[config.mk]
export PLATFORM = ihp-sg13g2
export DESIGN_NAME = uart_tx_serializer
export DESIGN_NICKNAME = d
export VERILOG_FILES = /design/src/rtl/uart_pkg.sv /design/src/rtl/tx_edge_bit_counter.sv /design/src/rtl/uart_tx_serializer.sv
export SDC_FILE = /design/constraint.sdc
export NUM_CORES = 1
export LEC_CHECK = 0
export BUFFER_PORTS_ARGS = -buffer_cell sg13g2_buf_4
export CORE_UTILIZATION = 45
export CTS_CLUSTER_SIZE = 7
export DETAILED_ROUTE_END_ITERATION = 8
export GPL_TIMING_DRIVEN = 0
export SLEW_MARGIN = 20
export SYNTH_ARGS = -nofsm -noshare
export SYNTH_HDL_FRONTEND = slang
export SYNTH_SLANG_ARGS = --single-unit
[constraint.sdc]
create_clock -name clk -period 3.9 [get_ports clk]
set_clock_uncertainty 0.05 [all_clocks]
set_input_delay 0.585 -clock clk [delete_from_list [all_inputs] [get_ports clk]]
set_output_delay 0.585 -clock clk [all_outputs]
set_load 0.03 [all_outputs]
[src/rtl/uart_pkg.sv]
// Shared UART definitions: transmitter FSM states, parity selectors and data width.
// The receiver imports the same package.
package uart_pkg;

  typedef enum logic [2:0] {
    TX_IDLE,
    TX_START,
    TX_DATA,
    TX_PARITY,
    TX_STOP
  } tx_state_t;

  localparam logic PAR_EVEN    = 1'b0;
  localparam logic PAR_ODD     = 1'b1;
  localparam int   UART_DATA_W = 8;

  // Parity bit for a byte: even parity repeats the XOR, odd parity inverts it.
  function automatic logic parity_bit(input logic [UART_DATA_W-1:0] data, input logic typ);
    return (typ == PAR_ODD) ? ~^data : ^data;
  endfunction

endpackage

[src/rtl/tx_edge_bit_counter.sv]
// Counts clk edges inside one serial bit (0..P-1) and data bits inside a frame (0..7).
// Both counts sit at zero whenever the transmitter is idle.
module tx_edge_bit_counter #(
  parameter int PRESC_W = 6,
  parameter int BIT_W   = 3
) (
  input  logic               clk,
  input  logic               rst,
  input  logic               enable,
  input  logic [PRESC_W-1:0] prescale,
  input  logic               bit_adv,
  output logic [PRESC_W-1:0] edge_cnt,
  output logic [BIT_W-1:0]   bit_cnt,
  output logic               bit_done
);

  localparam logic [PRESC_W-1:0] EDGE_ONE = {{(PRESC_W-1){1'b0}}, 1'b1};
  localparam logic [BIT_W-1:0]   BIT_ONE  = {{(BIT_W-1){1'b0}}, 1'b1};

  // prescale is already clamped to at least 1 by the caller.
  assign bit_done = (edge_cnt == (prescale - EDGE_ONE));

  always_ff @(posedge clk) begin
    if (rst || !enable) begin
      edge_cnt <= '0;
      bit_cnt  <= '0;
    end else if (bit_done) begin
      edge_cnt <= '0;
      if (bit_adv) begin
        bit_cnt <= bit_cnt + BIT_ONE;
      end
    end else begin
      edge_cnt <= edge_cnt + EDGE_ONE;
    end
  end

endmodule

[src/rtl/uart_tx_serializer.sv]
// UART transmitter: latches one byte per handshake and sends start, 8 data bits LSB-first,
// optional parity and stop, each bit lasting the latched prescale in clk cycles.
module uart_tx_serializer
  import uart_pkg::*;
#(
  parameter int DATA_W  = UART_DATA_W,
  parameter int PRESC_W = 6
) (
  input  logic               clk,
  input  logic               rst,
  input  logic [PRESC_W-1:0] prescale,
  input  logic [DATA_W-1:0]  p_data,
  input  logic               data_valid,
  input  logic               par_en,
  input  logic               par_typ,
  output logic               tx_out,
  output logic               busy
);

  localparam int BIT_W = $clog2(DATA_W);
  localparam logic [BIT_W-1:0]   LAST_BIT  = BIT_W'(DATA_W - 1);
  localparam logic [BIT_W-1:0]   BIT_ONE   = {{(BIT_W-1){1'b0}}, 1'b1};
  localparam logic [PRESC_W-1:0] PRESC_ONE = {{(PRESC_W-1){1'b0}}, 1'b1};

  tx_state_t            r_state;
  tx_state_t            w_next_state;
  logic [DATA_W-1:0]    r_shreg;
  logic [PRESC_W-1:0]   r_presc;
  logic                 r_par_en;
  logic                 r_par_typ;
  logic                 r_tx;
  logic                 r_busy;
  logic                 w_next_tx;
  logic                 w_accept;
  logic                 w_parity;
  logic [BIT_W-1:0]     w_next_bit;
  logic [PRESC_W-1:0]   w_edge_cnt;
  logic [BIT_W-1:0]     w_bit_cnt;
  logic                 w_bit_done;
  logic                 w_unused_edge;

  assign w_accept      = (r_state == TX_IDLE) && data_valid;
  assign w_parity      = r_par_typ ? ~^r_shreg : ^r_shreg;
  assign w_unused_edge = ^w_edge_cnt;

  tx_edge_bit_counter #(
    .PRESC_W (PRESC_W),
    .BIT_W   (BIT_W)
  ) u_counter (
    .clk      (clk),
    .rst      (rst),
    .enable   (r_state != TX_IDLE),
    .prescale (r_presc),
    .bit_adv  (r_state == TX_DATA),
    .edge_cnt (w_edge_cnt),
    .bit_cnt  (w_bit_cnt),
    .bit_done (w_bit_done)
  );

  // tx_out is a register, so its next value is derived from the next state and next bit index.
  always_comb begin
    w_next_state = r_state;
    case (r_state)
      TX_IDLE:   if (data_valid) w_next_state = TX_START;
      TX_START:  if (w_bit_done) w_next_state = TX_DATA;
      TX_DATA:   if (w_bit_done && (w_bit_cnt == LAST_BIT))
                   w_next_state = r_par_en ? TX_PARITY : TX_STOP;
      TX_PARITY: if (w_bit_done) w_next_state = TX_STOP;
      TX_STOP:   if (w_bit_done) w_next_state = TX_IDLE;
      default:   w_next_state = TX_IDLE;
    endcase

    w_next_bit = ((r_state == TX_DATA) && w_bit_done) ? (w_bit_cnt + BIT_ONE) : w_bit_cnt;

    w_next_tx = 1'b1;
    case (w_next_state)
      TX_START:  w_next_tx = 1'b0;
      TX_DATA:   w_next_tx = r_shreg[w_next_bit];
      TX_PARITY: w_next_tx = w_parity;
      default:   w_next_tx = 1'b1;
    endcase
  end

  always_ff @(posedge clk) begin
    if (rst) begin
      r_state   <= TX_IDLE;
      r_tx      <= 1'b1;
      r_busy    <= 1'b0;
      r_shreg   <= '0;
      r_presc   <= PRESC_ONE;
      r_par_en  <= 1'b0;
      r_par_typ <= PAR_EVEN;
    end else begin
      r_state <= w_next_state;
      r_tx    <= w_next_tx;
      r_busy  <= (w_next_state != TX_IDLE);
      if (w_accept) begin
        r_shreg   <= p_data;
        r_presc   <= (prescale == '0) ? PRESC_ONE : prescale;
        r_par_en  <= par_en;
        r_par_typ <= par_typ;
      end
    end
  end

  assign tx_out = r_tx;
  assign busy   = r_busy;

endmodule

==> results of run 1 <==
-- how the worst max path moves through the flow --
stage	start	endpoint	slack [ps]	cells past startpoint
finish	r_presc[0]	tx_out	2160	7
global route	r_presc[0]	tx_out	1900	7
CTS	r_presc[0]	tx_out	2140	7
detailed placement	r_presc[0]	tx_out	2160	7
global placement	r_presc[0]	tx_out	2170	7
floorplan	r_presc[0]	tx_out	2430	7
-- through the flow --
step	total power (W)	utilization, %	hold WS (ps)
3_5_place_dp	0.000586	55.9	253
5_1_grt	0.000773	58.1	291
3_3_place_gp	0.000582	55.3	251
2_1_floorplan	0.000546	-	237
6_report	0.000736	58.1	260
4_1_cts	0.000742	58.1	263
-- worst max-delay path, delay by kind of cell, from the launching register on --
family	cells	cell delay (ps)
compound gates	2	540
xor+xnor	1	100
simple gates	4	670
flops	1	240
-- cells in the mapped netlist (4+ instances only) --
library cell  instances
a21oi_1              24
nand4_1               4
xnor2_1              10
nor2_1               16
o21ai_1               7
nor3_1                5
dfrbpq_1             30
nand2_1              36
nand2b_1              5
buf_1                 6
nor2b_1              11
and2_1                6
xor2_1               11
inv_1                 4
nand3_1               6
-- layout make-up --
class	count	area, um2
buffer	7	52.6
inverter	4	21.8
sequential	30	1470
clock inverter	2	10.9
clock buffer	9	131
timing repair buffer	26	334
tie	30	218
fill	382	2780
multi-input combinational	160	1610
-- cells by family (layout without fill, tap and decap cells) --
family	after synthesis	in the layout
AND/OR/NAND/NOR	100	100
AO/OA/AOI/OAI	35	35
flip-flops	30	30
XOR/XNOR	21	21
buffers and inverters	11	48
multiplexers	4	4
other	1	30
-- per-layer routing --
metal	vias up	GRT usage (%)	routed length, um
Metal1	810	-	-
Metal2	608	12.5	2600
Metal3	10	9.87	2440
Metal4	0	0	23
Metal5	-	0	0
-- power by group through the flow --
stage | logic [W] | clock network, W | registers [W]
floorplan | 0.0000830 | 0 | 0.000463
global placement | 0.000119 | 0 | 0.000463
detailed placement | 0.000122 | 0 | 0.000464
CTS | 0.000123 | 0.000160 | 0.000459
global route | 0.000139 | 0.000173 | 0.000461
finish | 0.000122 | 0.000155 | 0.000459
-- registers in the layout (all words and copies together) (netlist names) --
| name | count |
|---|---|
| r_par_en | 1 |
| r_par_typ | 1 |
| r_presc | 6 |
| u_counter.bit_cnt | 3 |
| r_state | 3 |
| tx_out | 1 |
| r_shreg | 8 |
| u_counter.edge_cnt | 6 |
| busy | 1 |
==> out/metrics.cfg, run 1 <==
[run_status]
status=finished, final reports clean

[clock_tree]
cts_buffers=9
worstSkewPairLatency_ps=220
cts.path.max_buffers=2
worst_setup_hold_path_clk_slew_ps=40
cts_setup_buffers=0
cts-resized-gates=0
cts_tree=built
cts_root_buf=buf_4
htreeDepth=3
cts_sinks=30
postCtsHoldBufs=0

[worst_setup_path]
regToRegSetupSlack_ps=2160
endpoint_kind=flop
crit_path_start_kind=flop
reg2reg_depth=7
cp_cell_sequence=nor4_2 > xnor2_1 > o21ai_1 > nand3_1 > a221oi_1 > and4_1 > nor3_2
crit_type=flop to flop
r2r_end=tx_out
slowest_delay_ps=270
path_max_fanout=7
arrival_ps=1790
cp.required_ps=3950
timing.rr.start=r_presc[0]
cp_slowest_cell=o21ai_1

[floorplanning]
start_util_pct=47.7
io_pins=21
design.core.area_um2=6630
die_w_um=119
fp.dieH_um=119
core.rowCount=21
taps=0
die_area_um2=14100

[hold_path]
hold_start=r_par_typ
hold_path_class=flop to flop
hold_depth=2
hold_end=r_par_typ

[synth]
synth-seq-cells=30
synthCells=202
synth_top_area_share_pct=46.4
netlist_area_um2=3160
synth_comb_area_leader=simple AND/OR/NAND/NOR gates
synth_xor_area_share_pct=9.63
syn_area_per_cell_um2=15.7
synth-main-ff-cell=dfrbpq_1
synth.mux.area_fraction_pct=3.56
yosysTopAreaCell=dfrbpq_1
ys_seq_area_share_pct=46.4
ys_top_cells_by_area=dfrbpq_1 (46%), nand2_1 (8.3%), a21oi_1 (6.9%)
ys_types=29
synth_compound_area_share_pct=10.4
yosys.area_share.simple_pct=27.4
yosys_warnings=1

[cells_and_area]
layout-area-overhead-vs-synth_pct=21.7
instances_no_fill=268
fin_nets=287
post-route-cell-area_um2=3850
antennaDiodeCount=0
mostFrequentLayoutCell=nand2_1
layout.cells.most_common_list=nand2_1 (36), dfrbpq_1 (30), tiehi (30), buf_4 (29), a21oi_1 (24)
drive_gt1_share_pct=11.9

[sta]
worst_slack_ps=2160
period_share_pct=44.6
worst_pin_slew_ps=312
drv_fanout=0
tns_ps=0
clock.fmax_mhz=575
relSlewSlack_pct=87.5
rsz0062_at_grt=false
setup_violations=0
slew_violations=0
final_hold_viol_count=0
period_needed_ps=1740

[global_routing]
grt_pass1_vias=1508
overflow=0
grt_pass1_wl_um=8490
grt_antenna_before_repair=0
grt_usage_pct=5.52
grt_max_degree=9

[place]
dp_cells=257
port_buffers=20
pre_cts_ws_ps=2160
finalWeightedCongestion=0.505
place_area_um2=3710
dp_hpwl_um=4000

[detailed_routing]
via_per_inst=5.33
post-route-drc-count=0
num_vias=1428
wl_um=5060
drtIter0Drc=86
drtPass1Iterations=4
wl_per_cell_um=18.9
antenna_left=0

[job]
cap_violations=0

[power]
ir_drop_mv=4.84
powerDensity_nw_per_um2=191
cellLeakagePower_nw=186
combPwrFrac_pct=16.6
p_switching_w=0.000149
pwr-share-clk_pct=21.1
netSwitchingFraction_pct=20.3
seqPwrFrac_pct=62.4
internal-power_w=0.000587

Note: power is estimated with default switching activity, not from simulation.
==> inputs of run 2 (changes only) <==
==> constraint.sdc (replaced) <==
create_clock -name clk -period 1.75 [get_ports clk]
set_clock_uncertainty 0.05 [all_clocks]
set_input_delay 0.2625 -clock clk [delete_from_list [all_inputs] [get_ports clk]]
set_output_delay 0.2625 -clock clk [all_outputs]
set_load 0.03 [all_outputs]
==> out/metrics.cfg, run 2 (same netlist as run 1, synthesis figures left out) <==
[run_status]
status=finished, final reports clean

[detailed_routing]
wl_um=5130  ; +1.3%
num_vias=1461  ; +2.3%
via_per_inst=5.33  ; about the same
wl_per_cell_um=18.7  ; -0.95%
drtPass1Iterations=4  ; unchanged
post-route-drc-count=0  ; unchanged
antenna_left=0  ; unchanged
drtIter0Drc=102  ; +19%

[clock_tree]
cts-resized-gates=0  ; unchanged
cts_sinks=30  ; unchanged
worst_setup_hold_path_clk_slew_ps=40  ; about the same
cts_buffers=9  ; unchanged
cts_tree=built
worstSkewPairLatency_ps=220  ; about the same
cts.path.max_buffers=2  ; unchanged
htreeDepth=3  ; unchanged
cts_root_buf=buf_4

[cells_and_area]
top_regs=r_shreg (8), r_presc (6), u_counter.edge_cnt (6)
antennaDiodeCount=0  ; unchanged
drive_gt1_share_pct=12.4  ; +0.47 points
fin_nets=293  ; +2.1%
largest_reg_flops=8  ; unchanged
layout.cells.most_common_list=nand2_1 (36), dfrbpq_1 (30), tiehi (30), buf_4 (29), a21oi_1 (24)
largest_register=r_shreg
layout-area-overhead-vs-synth_pct=23.2
mostFrequentLayoutCell=nand2_1
fillers=383  ; +0.26%
instances_no_fill=274  ; +2.2%

[sta]
period_share_pct=89.6  ; +45 points
relSlewSlack_pct=89.7  ; +2.1 points
slew_violations=0  ; unchanged
worst_pin_slew_ps=259  ; -53.0 ps
final_hold_viol_count=0  ; unchanged
rsz0062_at_grt=false
whs_ps=162  ; -97.8 ps
worst_slack_ps=182  ; -1980 ps
clock.fmax_mhz=638  ; +11%
drv_fanout=0  ; unchanged
period_needed_ps=1570  ; -171 ps
setup_violations=0  ; unchanged
tns_ps=0  ; unchanged

[power]
cellLeakagePower_nw=183  ; -1.7%
netSwitchingFraction_pct=20.4  ; +0.12 points
ir_drop_mv=10.8  ; +120%
total_power_w=0.00165  ; +120%
pwr-share-clk_pct=20.9  ; -0.2 points
seqPwrFrac_pct=61.8  ; -0.6 points
internal-power_w=0.00132  ; +120%
p_switching_w=0.000337  ; +130%
combPwrFrac_pct=17.3  ; +0.7 points
powerDensity_nw_per_um2=424  ; +120%

[hold_path]
hold_end=r_shreg[4]
hold_path_class=primary input to flop
hold_depth=3  ; +1
hold_start=p_data[4]

[worst_setup_path]
endpoint_kind=flop
timing.rr.start=r_presc[0]
regToRegSetupSlack_ps=180  ; -1980 ps
path_max_fanout=7  ; unchanged
arrival_ps=1610  ; -180 ps
crit_path_start_kind=flop
reg2reg_depth=7  ; unchanged
crit_type=flop to flop
cp.required_ps=1800  ; -2150 ps
r2r_end=tx_out

[global_routing]
grtUsagemetal2_pct=12.5  ; +0.034 points
metal4_usage_pct=0  ; unchanged
grt_antenna_before_repair=0  ; unchanged
busiest_layer=Metal2
overflow=0  ; unchanged
grt_pass1_vias=1518  ; +0.66%
grt_pass1_wl_um=8510  ; +0.26%
grt_max_degree=9  ; unchanged
grt_usage_pct=5.53  ; +0.015 points
gr-usage-metal3_pct=9.90  ; +0.026 points

[place]
dp_hpwl_um=4000  ; unchanged
port_buffers=20  ; unchanged
dp_cells=257  ; unchanged
pre_cts_ws_ps=9.64  ; -2150 ps
finalWeightedCongestion=0.505  ; unchanged

[floorplanning]
die_area_um2=14100  ; unchanged
core.rowCount=21  ; unchanged
fp.dieH_um=119  ; unchanged
io_pins=21  ; unchanged
die_w_um=119  ; unchanged
taps=0  ; unchanged
start_util_pct=47.7  ; unchanged
design.core.area_um2=6630  ; unchanged

[job]
cap_violations=0  ; unchanged

run 2: changes by cell type in the layout (fill, tap and decap cells not counted), sizes merged:
cell	before	now
buf	42	48
run 2: area by class of cell:
class	instances	area, um2	share of cell area, %
buffer	7	52.6	1.35
multi-input combinational	160	1610	41.4
clock buffer	9	131	3.35
sequential	30	1470	37.7
inverter	4	21.8	0.559
tie	30	218	5.59
timing repair buffer	32	381	9.78
clock inverter	2	10.9	0.279
run 2: power groups by stage:
stage	Sequential, W	Clock [W]	Combinational (W)
global placement	0.00103	0	0.000264
global route	0.00103	0.000386	0.000324
CTS	0.00102	0.000355	0.000280
finish	0.00102	0.000346	0.000286
detailed placement	0.00103	0	0.000273
floorplan	0.00103	0	0.000185
run 2: worst max path at each step:
| stage | to | cells past startpoint | start | slack [ps] |
|---|---|---|---|---|
| after floorplan | tx_out | 7 | r_presc[0] | 280 |
| after global placement | tx_out | 7 | r_presc[0] | 20 |
| after detailed placement | tx_out | 7 | r_presc[0] | 10 |
| after CTS | tx_out | 7 | r_presc[0] | 150 |
| after global routing | tx_out | 7 | u_counter.edge_cnt[1] | 10 |
| final | tx_out | 7 | r_presc[0] | 180 |
run 2: per-layer routing:
metal	share of wire, %	up-vias	routed length [um]
Metal1	-	825	-
Metal2	52	622	2650
Metal3	48	14	2440
Metal4	0.80	0	41
Metal5	0	-	0
run 2: worst max-delay path, stage by stage (launching register included):
cell and delay [ps]:
dfrbpq_1 260, nor2b_1 140, a21oi_1 70, a22oi_1 230, nand3_1 200, a221oi_1 250
and4_1 210, nor3_2 30
run 2: through the flow:
stage          util (%)  area, um2
4_1_cts            58.3       3870
3_3_place_gp       55.3       3670
5_1_grt            58.8       3900
2_1_floorplan         -       3370
3_5_place_dp       55.9       3710
6_report           58.8       3900
run 2: timing repair:
action / 4_1_cts / 5_1_grt
setup buffers: 2 / 4
endpoints found under the setup margin: 1 / 1
pin swaps: 2 / 2
hold buffers: 0 / 0
==> inputs of run 3 (changes only) <==
--- a/config.mk
+++ b/config.mk
@@ -5,11 +5,13 @@
 export SDC_FILE = /design/constraint.sdc
 export NUM_CORES = 1
 export LEC_CHECK = 0
+export ABC_AREA = 1
 export BUFFER_PORTS_ARGS = -buffer_cell sg13g2_buf_4
 export CORE_UTILIZATION = 45
 export CTS_CLUSTER_SIZE = 7
 export DETAILED_ROUTE_END_ITERATION = 8
 export GPL_TIMING_DRIVEN = 0
+export PLACE_DENSITY = 0.65
 export SLEW_MARGIN = 20
 export SYNTH_ARGS = -nofsm -noshare
 export SYNTH_HDL_FRONTEND = slang
==> out/metrics.cfg, run 3 <==
[place]
finalWeightedCongestion=0.509  ; +0.73%
port_buffers=20  ; unchanged
dp_hpwl_um=4160  ; +4.1%
dp_cells=267  ; +3.9%

[clock_tree]
postCtsHoldBufs=0  ; unchanged
cts_root_buf=buf_4
cts_tree=built
cts_sinks=30  ; unchanged
cts_buffers=9  ; unchanged
worstSkewPairLatency_ps=220  ; about the same
htreeDepth=3  ; unchanged
worst_setup_hold_path_clk_slew_ps=40  ; about the same
cts.path.max_buffers=2  ; unchanged

[power]
powerDensity_nw_per_um2=436  ; +2.7%
ir_drop_mv=3.32  ; -69%
cellLeakagePower_nw=184  ; +0.88%

[synth]
synthCells=214  ; +5.9%
yosys_warnings=1  ; unchanged
ys_seq_area_share_pct=48.3  ; +1.9 points
synth-seq-cells=30  ; unchanged
ys_top_cells_by_area=dfrbpq_1 (48%), nand2_1 (7.6%), a21oi_1 (6.3%)
ys_types=22  ; -24%
netlist_area_um2=3040  ; -3.9%
syn_area_per_cell_um2=14.2  ; -9.3%
yosysMostFrequentCell=nand2_1
yosys-top-cells-count=nand2_1 (32), dfrbpq_1 (30), inv_1 (30)
yosysTopAreaCell=dfrbpq_1
synth-main-ff-cell=dfrbpq_1
synth_top_area_share_pct=48.3  ; +1.9 points

[cells_and_area]
layout.cells.most_common_list=inv_1 (32), buf_4 (32), nand2_1 (31), dfrbpq_1 (30), tiehi (30)
layout-area-overhead-vs-synth_pct=23.6
largest_register=r_shreg
instances_no_fill=281  ; +2.6%
antennaDiodeCount=0  ; unchanged
fin_nets=300  ; +2.4%
top_regs=r_shreg (8), r_presc (6), u_counter.edge_cnt (6)
largest_reg_flops=8  ; unchanged
drive_gt1_share_pct=15.7  ; +3.2 points

[job]
cap_violations=0  ; unchanged

[floorplanning]
fp.dieH_um=117  ; -1.4%
io_pins=21  ; unchanged
start_util_pct=46.9  ; -0.78 points
core.rowCount=21  ; unchanged
die_area_um2=13700  ; -2.8%
design.core.area_um2=6480  ; -2.3%
die_w_um=117  ; -1.4%
taps=0  ; unchanged

[global_routing]
grt_pass1_vias=1492  ; -1.7%
grt_pass1_wl_um=8500  ; about the same
grt_usage_pct=5.69  ; +0.16 points
grt_max_degree=9  ; unchanged
grt_antenna_before_repair=0  ; unchanged
overflow=0  ; unchanged

[detailed_routing]
via_per_inst=5.05  ; -5.4%
antenna_left=0  ; unchanged
num_vias=1418  ; -2.9%
wl_um=5100  ; -0.53%
wl_per_cell_um=18.2  ; -3.0%
post-route-drc-count=0  ; unchanged
drtPass1Iterations=4  ; unchanged
drtIter0Drc=74  ; -27%

[sta]
drv_fanout=0  ; unchanged
slew_violations=0  ; unchanged
period_needed_ps=1590  ; +24.3 ps
setup_violations=0  ; unchanged
tns_ps=0  ; unchanged
period_share_pct=91.0  ; +1.4 points
relSlewSlack_pct=88.4  ; -1.2 points
worst_pin_slew_ps=291  ; +31.3 ps
final_hold_viol_count=0  ; unchanged
rsz0062_at_grt=false
clock.fmax_mhz=628  ; -1.5%

[hold_path]
hold_path_class=primary input to flop

[worst_setup_path]
cp.buffers_inverters=3  ; +3
endpoint_kind=flop
slowest_delay_ps=220  ; -40 ps
cp_slowest_cell=dfrbpq_1
cp_cell_sequence=nor2_2 > nand3_1 > buf_4 > nand3_1 > nand2_2 > nor2_2 > nand3_1 > buf_4 > nand2_1 > nand2_2 > inv_1 > nand3_1 > nand2_1 > nand2_1 > nand3_1 > nand2_1 > nand2_1
crit_path_start_kind=flop
cp_top_family=simple AND/OR/NAND/NOR gates
arrival_ps=1650  ; +40 ps
cp.required_ps=1810  ; about the same
crit_type=flop to flop
path_max_fanout=5  ; -2

[run_status]
status=finished, final reports clean

run 3: cell count changes after synthesis, moves of 3 or more:
cell	previous run	this run
inv_1	4	30
nand3_1	6	20
a21oi_1	24	21
o21ai_1	7	18
nand2_1	36	32
nand2_2	0	6
and2_1	6	1
xnor2_1	10	13
buf_1	6	3
xor2_1	11	1
nor2b_1	11	2
run 3: routing by layer:
metal | wire, um | GRT usage, % | part of all wire, %
Metal2 | 2850 | 14.5 | 56
Metal5 | 0 | 0 | 0
Metal3 | 2230 | 8.99 | 44
Metal4 | 16 | 0 | 0.31
run 3: area by class of cell:
| class | instances | area (um2) |
|---|---|---|
| repair buffers | 27 | 363 |
| multi-input cells | 149 | 1380 |
| tie cells | 30 | 218 |
| fillers | 375 | 2720 |
| inverters | 31 | 171 |
| plain buffers | 3 | 21.8 |
| flip-flops and latches | 30 | 1470 |
| clock buffers | 9 | 131 |
| clock inverters | 2 | 10.9 |
run 3: per-stage QoR:
step | hold WS, ps | instance area [um2] | setup slack, ps | power [W] | utilization (%)
floorplan | 209 | 3250 | 307 | 0.00121 | -
global placement | 231 | 3540 | 84.0 | 0.00128 | 54.7
detailed placement | 231 | 3570 | 51.3 | 0.00130 | 55.1
CTS | 137 | 3710 | 42.9 | 0.00165 | 57.3
global route | 124 | 3760 | 16.0 | 0.00172 | 58.0
finish | 142 | 3760 | 158 | 0.00164 | 58.0
run 3: where the power goes:
| group | internal, W | total, W | switching [W] |
|---|---|---|---|
| sequential | 0.000998 | 0.00102 | 0.0000244 |
| clock | 0.000191 | 0.000349 | 0.000158 |
| combinational | 0.000113 | 0.000268 | 0.000154 |
run 3: cell families after synthesis:
logic type	share of synthesized area, %
simple gates	26.8
compound gates	11.6
buf+inv	6.32
flops	48.3
xor+xnor	6.68
other cells	0.239
run 3: final timing paths:
path | start | endpoint | slack (ps) | cells past startpoint
max | r_presc[0] | tx_out | 160 | 17
min | rst | r_state[0] | 140 | 2
max reg2reg | r_presc[0] | tx_out | 160 | 17
min reg2reg | u_counter.edge_cnt[0] | u_counter.edge_cnt[0] | 240 | 1
run 3: repair_timing:
item	CTS	global route
resized for setup	0	1
setup buffers	0	3
setup endpoints to repair	0	2
